<file path="src/rtl/bnn_class_vote_pkg.sv">
// Shared constants and types for the BNN class-vote block.
// Class count and state encodings match the ones used by the BNN core.
package bnn_class_vote_pkg;

    localparam int unsigned NUM_CLASSES = 4;
    localparam int unsigned WINDOW      = 16;
    localparam int unsigned CLS_W       = $clog2(NUM_CLASSES);
    localparam int unsigned CNT_W       = $clog2(WINDOW + 1);
    localparam int unsigned FRM_W       = (WINDOW > 1) ? $clog2(WINDOW) : 1;

    typedef enum logic {
        ST_ACCUM = 1'b0,
        ST_SCAN  = 1'b1
    } state_t;

    typedef struct packed {
        logic [CLS_W-1:0] cls;
        logic [CNT_W-1:0] conf;
        logic             tie;
        logic             none;
    } vote_result_t;

endpackage

</file>
<file path="src/rtl/bnn_class_vote_if.sv">
// Frame input handshake and decision output bundle of the class-vote block.
interface bnn_class_vote_if;
    import bnn_class_vote_pkg::*;

    logic                   in_valid;
    logic                   in_ready;
    logic [NUM_CLASSES-1:0] class_bits;
    logic                   out_valid;
    logic [CLS_W-1:0]       out_class;
    logic [CNT_W-1:0]       out_conf;
    logic                   out_tie;
    logic                   out_none;

    modport master (
        output in_valid, class_bits,
        input  in_ready, out_valid, out_class, out_conf, out_tie, out_none
    );

    modport slave (
        input  in_valid, class_bits,
        output in_ready, out_valid, out_class, out_conf, out_tie, out_none
    );

endinterface

</file>
<file path="src/rtl/bnn_vote_counter.sv">
// Per-class vote counter; clear has priority over increment.
module bnn_vote_counter
    import bnn_class_vote_pkg::*;
(
    input  logic             clk,
    input  logic             reset,
    input  logic             inc,
    input  logic             clr,
    output logic [CNT_W-1:0] count
);

    always_ff @(posedge clk) begin
        if (reset || clr) begin
            count <= '0;
        end else if (inc) begin
            count <= count + 1'b1;
        end
    end

endmodule

</file>
<file path="src/rtl/bnn_class_vote.sv">
// Accumulates per-class votes over a window of frames, then scans the
// counts one class per cycle and publishes the argmax decision.
module bnn_class_vote
    import bnn_class_vote_pkg::*;
(
    input  logic            clk,
    input  logic            reset,
    input  logic            ena,
    input  logic            clear,
    bnn_class_vote_if.slave bus
);

    state_t             state;
    state_t             state_next;
    logic [FRM_W-1:0]   frame_cnt;
    logic [CLS_W-1:0]   idx;
    logic [CNT_W-1:0]   best_cnt;
    logic [CLS_W-1:0]   best_idx;
    logic               best_tie;
    logic [CNT_W-1:0]   cnt [NUM_CLASSES];
    vote_result_t       result;
    logic               valid_q;

    logic               accept;
    logic               scan_step;
    logic               scan_last;
    logic               cnt_clr;
    logic               last_frame;
    logic               idx_last;

    logic [CNT_W-1:0]   cur_cnt;
    logic               cur_gt;
    logic               cur_eq;
    logic [CNT_W-1:0]   best_cnt_n;
    logic [CLS_W-1:0]   best_idx_n;
    logic               best_tie_n;

    assign last_frame = (frame_cnt == FRM_W'(WINDOW - 1));
    assign idx_last   = (idx == CLS_W'(NUM_CLASSES - 1));

    for (genvar c = 0; c < NUM_CLASSES; c++) begin : g_cnt
        bnn_vote_counter u_cnt (
            .clk   (clk),
            .reset (reset),
            .inc   (accept & bus.class_bits[c]),
            .clr   (cnt_clr),
            .count (cnt[c])
        );
    end

    always_ff @(posedge clk) begin
        if (reset) begin
            state <= ST_ACCUM;
        end else begin
            state <= state_next;
        end
    end

    always_comb begin
        state_next = state;
        if (ena) begin
            if (clear) begin
                state_next = ST_ACCUM;
            end else begin
                case (state)
                    ST_ACCUM: if (accept && last_frame) state_next = ST_SCAN;
                    ST_SCAN:  if (idx_last)             state_next = ST_ACCUM;
                    default:                            state_next = ST_ACCUM;
                endcase
            end
        end
    end

    always_comb begin
        bus.in_ready = 1'b0;
        accept       = 1'b0;
        scan_step    = 1'b0;
        scan_last    = 1'b0;
        cnt_clr      = 1'b0;
        if (ena) begin
            bus.in_ready = (state == ST_ACCUM);
            if (clear) begin
                cnt_clr = 1'b1;
            end else if (state == ST_ACCUM) begin
                accept = bus.in_valid;
            end else begin
                scan_step = 1'b1;
                scan_last = idx_last;
                cnt_clr   = idx_last;
            end
        end
    end

    // Running argmax step; strict > keeps the lowest index on ties.
    always_comb begin
        cur_cnt    = cnt[idx];
        cur_gt     = (cur_cnt > best_cnt);
        cur_eq     = (cur_cnt == best_cnt) && (idx != '0);
        best_cnt_n = cur_gt ? cur_cnt : best_cnt;
        best_idx_n = cur_gt ? idx : best_idx;
        best_tie_n = cur_gt ? 1'b0 : (cur_eq | best_tie);
    end

    always_ff @(posedge clk) begin
        if (reset) begin
            frame_cnt <= '0;
            idx       <= '0;
            best_cnt  <= '0;
            best_idx  <= '0;
            best_tie  <= 1'b0;
            result    <= '0;
            valid_q   <= 1'b0;
        end else if (ena) begin
            valid_q <= 1'b0;
            if (clear) begin
                frame_cnt <= '0;
                idx       <= '0;
                best_cnt  <= '0;
                best_idx  <= '0;
                best_tie  <= 1'b0;
            end else begin
                if (accept) begin
                    if (last_frame) begin
                        frame_cnt <= '0;
                        idx       <= '0;
                        best_cnt  <= '0;
                        best_idx  <= '0;
                        best_tie  <= 1'b0;
                    end else begin
                        frame_cnt <= frame_cnt + 1'b1;
                    end
                end
                if (scan_step) begin
                    best_cnt <= best_cnt_n;
                    best_idx <= best_idx_n;
                    best_tie <= best_tie_n;
                    idx      <= scan_last ? '0 : idx + 1'b1;
                    if (scan_last) begin
                        result.cls  <= best_idx_n;
                        result.conf <= best_cnt_n;
                        result.tie  <= best_tie_n;
                        result.none <= (best_cnt_n == '0);
                        valid_q     <= 1'b1;
                    end
                end
            end
        end
    end

    // A pulse raised just before ena drops stays pending until ena returns.
    assign bus.out_valid = valid_q & ena;
    assign bus.out_class = result.cls;
    assign bus.out_conf  = result.conf;
    assign bus.out_tie   = result.tie;
    assign bus.out_none  = result.none;

endmodule

</file>
<file path="src/flat_wrapper.sv">
// flat-port wrapper written by rule: the top's interface ports become plain ports
module bnn_class_vote_flat import bnn_class_vote_pkg::*;
  (clk, reset, ena, clear, bus_in_valid, bus_class_bits, bus_in_ready, bus_out_valid, bus_out_class, bus_out_conf, bus_out_tie, bus_out_none);
  bnn_class_vote_if bus_i ();
  input  logic clk;
  input  logic reset;
  input  logic ena;
  input  logic clear;
  input wire logic [$bits(bus_i.in_valid)-1:0] bus_in_valid;
  input wire logic [$bits(bus_i.class_bits)-1:0] bus_class_bits;
  output wire logic [$bits(bus_i.in_ready)-1:0] bus_in_ready;
  output wire logic [$bits(bus_i.out_valid)-1:0] bus_out_valid;
  output wire logic [$bits(bus_i.out_class)-1:0] bus_out_class;
  output wire logic [$bits(bus_i.out_conf)-1:0] bus_out_conf;
  output wire logic [$bits(bus_i.out_tie)-1:0] bus_out_tie;
  output wire logic [$bits(bus_i.out_none)-1:0] bus_out_none;
  assign bus_i.in_valid = bus_in_valid;
  assign bus_i.class_bits = bus_class_bits;
  assign bus_in_ready = bus_i.in_ready;
  assign bus_out_valid = bus_i.out_valid;
  assign bus_out_class = bus_i.out_class;
  assign bus_out_conf = bus_i.out_conf;
  assign bus_out_tie = bus_i.out_tie;
  assign bus_out_none = bus_i.out_none;
  bnn_class_vote u_core (.clk(clk), .reset(reset), .ena(ena), .clear(clear), .bus(bus_i));
endmodule
</file>
<file path="config.mk">
export PLATFORM = asap7
export DESIGN_NAME = bnn_class_vote_flat
export DESIGN_NICKNAME = d
export VERILOG_FILES = /design/src/rtl/bnn_class_vote_pkg.sv /design/src/rtl/bnn_class_vote_if.sv /design/src/rtl/bnn_vote_counter.sv /design/src/rtl/bnn_class_vote.sv /design/src/flat_wrapper.sv
export SDC_FILE = /design/constraint.sdc
export NUM_CORES = 1
export LEC_CHECK = 0
export ABC_AREA = 1
export BUFFER_PORTS_ARGS = -buffer_cell BUFx4_ASAP7_75t_R
export CORE_ASPECT_RATIO = 0.8
export CORE_MARGIN = 1
export CORE_UTILIZATION = 40
export CORNER = TC
export CTS_BUF_LIST = BUFx2_ASAP7_75t_R BUFx4_ASAP7_75t_R BUFx8_ASAP7_75t_R
export DETAILED_ROUTE_END_ITERATION = 10
export HOLD_SLACK_MARGIN = 5.0
export PLACE_DENSITY_LB_ADDON = 0.1
export SLEW_MARGIN = 10
export SYNTH_ARGS = -nofsm -noshare
export SYNTH_HDL_FRONTEND = slang
export SYNTH_SLANG_ARGS = --single-unit
</file>
<file path="constraint.sdc">
# times in ps, capacitances in fF
create_clock -name clk -period 540 [get_ports clk]
set_input_delay 108 -clock clk [delete_from_list [all_inputs] [get_ports clk]]
set_output_delay 108 -clock clk [all_outputs]
set_load 5 [all_outputs]
</file>
==> impl_results.md <==
* Status: completed
* Final GP Congestion at 0.5217
* Share of the synthesized area in the top cell type at 32.15%
* WP depth at 12
* M4 routed WL at 39 um
* Lkg Pwr at 44.59 nW
* Placed cell area at 43.87 um^2
* Slew Viols, Final at 0
* Min Hold Slack at 59.20 ps
* Multi-input gate area at 24.12 um^2
* Post-CTS Repair Setup Buffers at 0
* Clock buffer depth at 2
* Clk root buf: BUFx4
* Hold-critical path depth at 1
* Crit path buffers/inverters at 2
* Core Box Area at 100.1 um^2
* Filler Cells Inserted at 532
* Setup violators final at 0
* Total Wirelength at 708 um
* Routed length on M2 at 346 um
* Slowest-stage cell, CP: DFFHQNx1
* Critical hold path startpoint: u_core.bus.out_conf[3]
* Sw frac at 24.05%
* M3 WL at 303 um
* XOR/XNOR Fraction of Synth Area at 1.572%
* Ys async rst share at 0%
* Relative slew slack at 57.87%
* Placed insts at 428
* Clk network pwr share at 34.4%
* Min-Delay Path Class: reg2reg
* CTS tree: built
* Starting Density at 40.78%
* R2R Setup Slk at 122 ps
* Layout area overhead at 9.397%
* Syn avg cell area at 0.1163 um^2
* Internal power at 0.1264 mW
* Worst setup EP type: flip-flop
* Total number of yosys warnings at 1
* GRT overflow at 0
* Adder-cell area share of the yosys netlist at 0%
* Distinct cells, synth at 28
* Synth top area cells: DFFHQNx1 (32%), NOR2x1 (10%), NAND2x1 (6.6%)
* Post-route cell area at 44.64 um^2
* Die Height at 11.03 um
* Setup crit start kind: flip-flop
* Fmax achieved at 2.394 GHz
* RSZ-0062 raised after global routing: false
* Worst Reg-to-Reg Cells at 12
* Combinational family with the most area after synthesis: simple AND/OR/NAND/NOR gates
* Pin count of the biggest net entering global routing at 21
* CTS H-tree depth at 2
* Comb power frac at 6.3%
* Drt drc at 0
* Vias at 2718
* Synth Cell Area at 40.81 um^2
* Vias in the first global route at 2492
* Crit Reg-Reg Startpoint: u_core.idx[0]
* Worst-Skew Late Latency at 58 ps
* Max Cap Viol at 0
* Worst EP arrival at 465 ps
* Compound-Gate Fraction of Synth Area at 21.40%
* Simple-gate portion of the synthesized area at 36.12%
* Critical Path RT at 587 ps
* Gr usage total at 6.155%
* Cell accounting for the most synthesized area: DFFHQNx1
* Final HPWL from detailed placement at 545 um
* Worst Hold Endpoint: u_core.bus.out_conf[3]
* Chip width at 13.29 um
* Hold buffer count at cts at 0
* Total CTS buffers at 5
* Crit path max-delay family: simple AND/OR/NAND/NOR gates
* Commonest cells post-synth: INVx1 (55), NOR2x1 (48), DFFHQNx1 (45)
* I/O pin cnt at 20
* Worst stage delay on the critical path at 82 ps
* Die Area at 146.7 um^2
* Crit share post-route at 77.35%
* Vias per Instance at 6.248
* Slew @ Worst Pin at 134.8 ps
* Cell row count at 33
* Cell count after synthesis at 351
* Sw power at 0.04003 mW
* Clock Skews at 3.272 ps
* Initial DRT Pass Iterations at 4
* Critical path type: reg2reg
* Syn_nets at 360
* N_diodes at 0
* Reg clk slew, reported paths at 27 ps
* Tmin final at 417.7 ps
* Synth Flop Type: DFFHQNx1
* Share of post-route cells with drive strength above 1 at 25.47%
* IO Port Bufs at 19
* CP Cell Sequence: BUFx3, AND2x2, NOR2x1, NOR2x2, NAND2x1, OAI21x1, INVx1, AOI21x1, NAND2x2, AND2x2, OA21x2, OA21x2
* Non-filler cells, final at 435
* Reg-to-reg endpoint: u_core.bus.out_class[0]
* Routed Antenna Nets at 0
* Sequential area share after synthesis at 32.15%
* Final-stage net count at 378
* First-pass GRT wire length at 1157 um
* Most frequent cell after synthesis: INVx1
* Yosys reg bits at 45
* Iter 0 DRT Violations at 55
* Resized cells post-CTS at 0
* FF/Latch Area at 13.12 um^2
* Setup TNS at 0 ps
* Clk sink count at 45
* Pwr dens at 3728 mW/mm^2
* Sequential power share at 59.3%
* Max VDD drop at 2.593 mV
* Final Hold Fails at 0
* CP max FO at 16
* WL/cell at 1.628 um
[metal layers]
layer  track usage, %  part of all wire, %  vias up
M7                  0                    0        -
M1                  -                    -     1155
M3              10.33                   43       81
M5              1.929                  2.7        0
M4              2.315                  5.5       21
M2              15.76                   49     1461
M6                  0                    0        0
[power by group through the flow]
stage / logic, mW / clock network, mW / registers (mW)
6_report: 0.0104 / 0.0573 / 0.0988
5_1_grt: 0.0111 / 0.0617 / 0.0988
3_3_place_gp: 0.0105 / 0 / 0.103
4_1_cts: 0.0105 / 0.0587 / 0.0988
2_1_floorplan: 0.00787 / 0 / 0.103
3_5_place_dp: 0.0105 / 0 / 0.103
[logic make-up after synthesis]
| logic type | Yosys count |
|---|---|
| and+or+nand+nor | 153 |
| AOI/OAI and AO/OA | 81 |
| buffers and inverters | 68 |
| DFF | 45 |
| xor gates and xnor gates | 4 |
[cell type report]
class	instances	area share, %
multi-input combinational	238	54.02
sequential	45	29.39
inverter	58	5.813
timing repair buffer	21	4.735
tap	66	4.311
clock buffer	6	1.535
clock inverter	1	0.1960
[stage by stage]
| step | setup WS [ps] | utilization [%] | power (mW) |
|---|---|---|---|
| 6_report | 122.3 | 44.61 | 0.1664 |
| 5_1_grt | 106.3 | 44.61 | 0.1716 |
| 4_1_cts | 124.2 | 44.61 | 0.1680 |
| 3_5_place_dp | 123.0 | 43.84 | 0.1136 |
| 3_3_place_gp | 131.3 | 43.84 | 0.1136 |
| 2_1_floorplan | 179.6 | - | 0.1109 |
[cells in the final DEF (no fill, tap or decap)]
cell and n:
AOI211x1 1, AOI21x1 14, INVx4 1, OAI21x1 17, NOR3x1 3, NAND3x1 8, XOR2x2 4, BUFx8 1
AND3x1 24, BUFx4 24, NOR2x1 48, AO22x1 2, INVx1 55, NAND3x2 1, AO21x1 16, NAND2x2 4
BUFx3 2, OR3x1 10, AO221x1 1, NAND2x1 31, OA21x2 25, NOR2x2 2, OA211x2 5, DFFHQNx1 45
OR2x2 2, AND2x2 20, INVx2 2, INVx3 1
[worst max path at each step]
stage | startpoint | to | slack, ps
global placement | u_core.idx[0] | u_core.best_idx[0] | 131
global route | u_core.idx[0] | u_core.best_idx[0] | 106
detailed placement | u_core.idx[0] | u_core.best_idx[0] | 123
finish | u_core.idx[0] | u_core.bus.out_class[0] | 122
floorplan | u_core.idx[0] | u_core.best_idx[0] | 180
CTS | u_core.idx[0] | u_core.bus.out_class[0] | 124
[state kept, by name, summed over array words and instances, names as in the netlist]
register,cells
u_core.best_tie,1
u_core.bus.out_conf,5
u_core.frame_cnt,4
u_core.state,1
u_core.best_cnt,5
u_core.g_cnt.u_cnt.count,20
u_core.idx,2
u_core.bus.out_class,2
u_core.valid_q,1
u_core.best_idx,2
u_core.bus.out_tie,1
u_core.bus.out_none,1
Note: power is estimated with default switching activity, not from simulation.
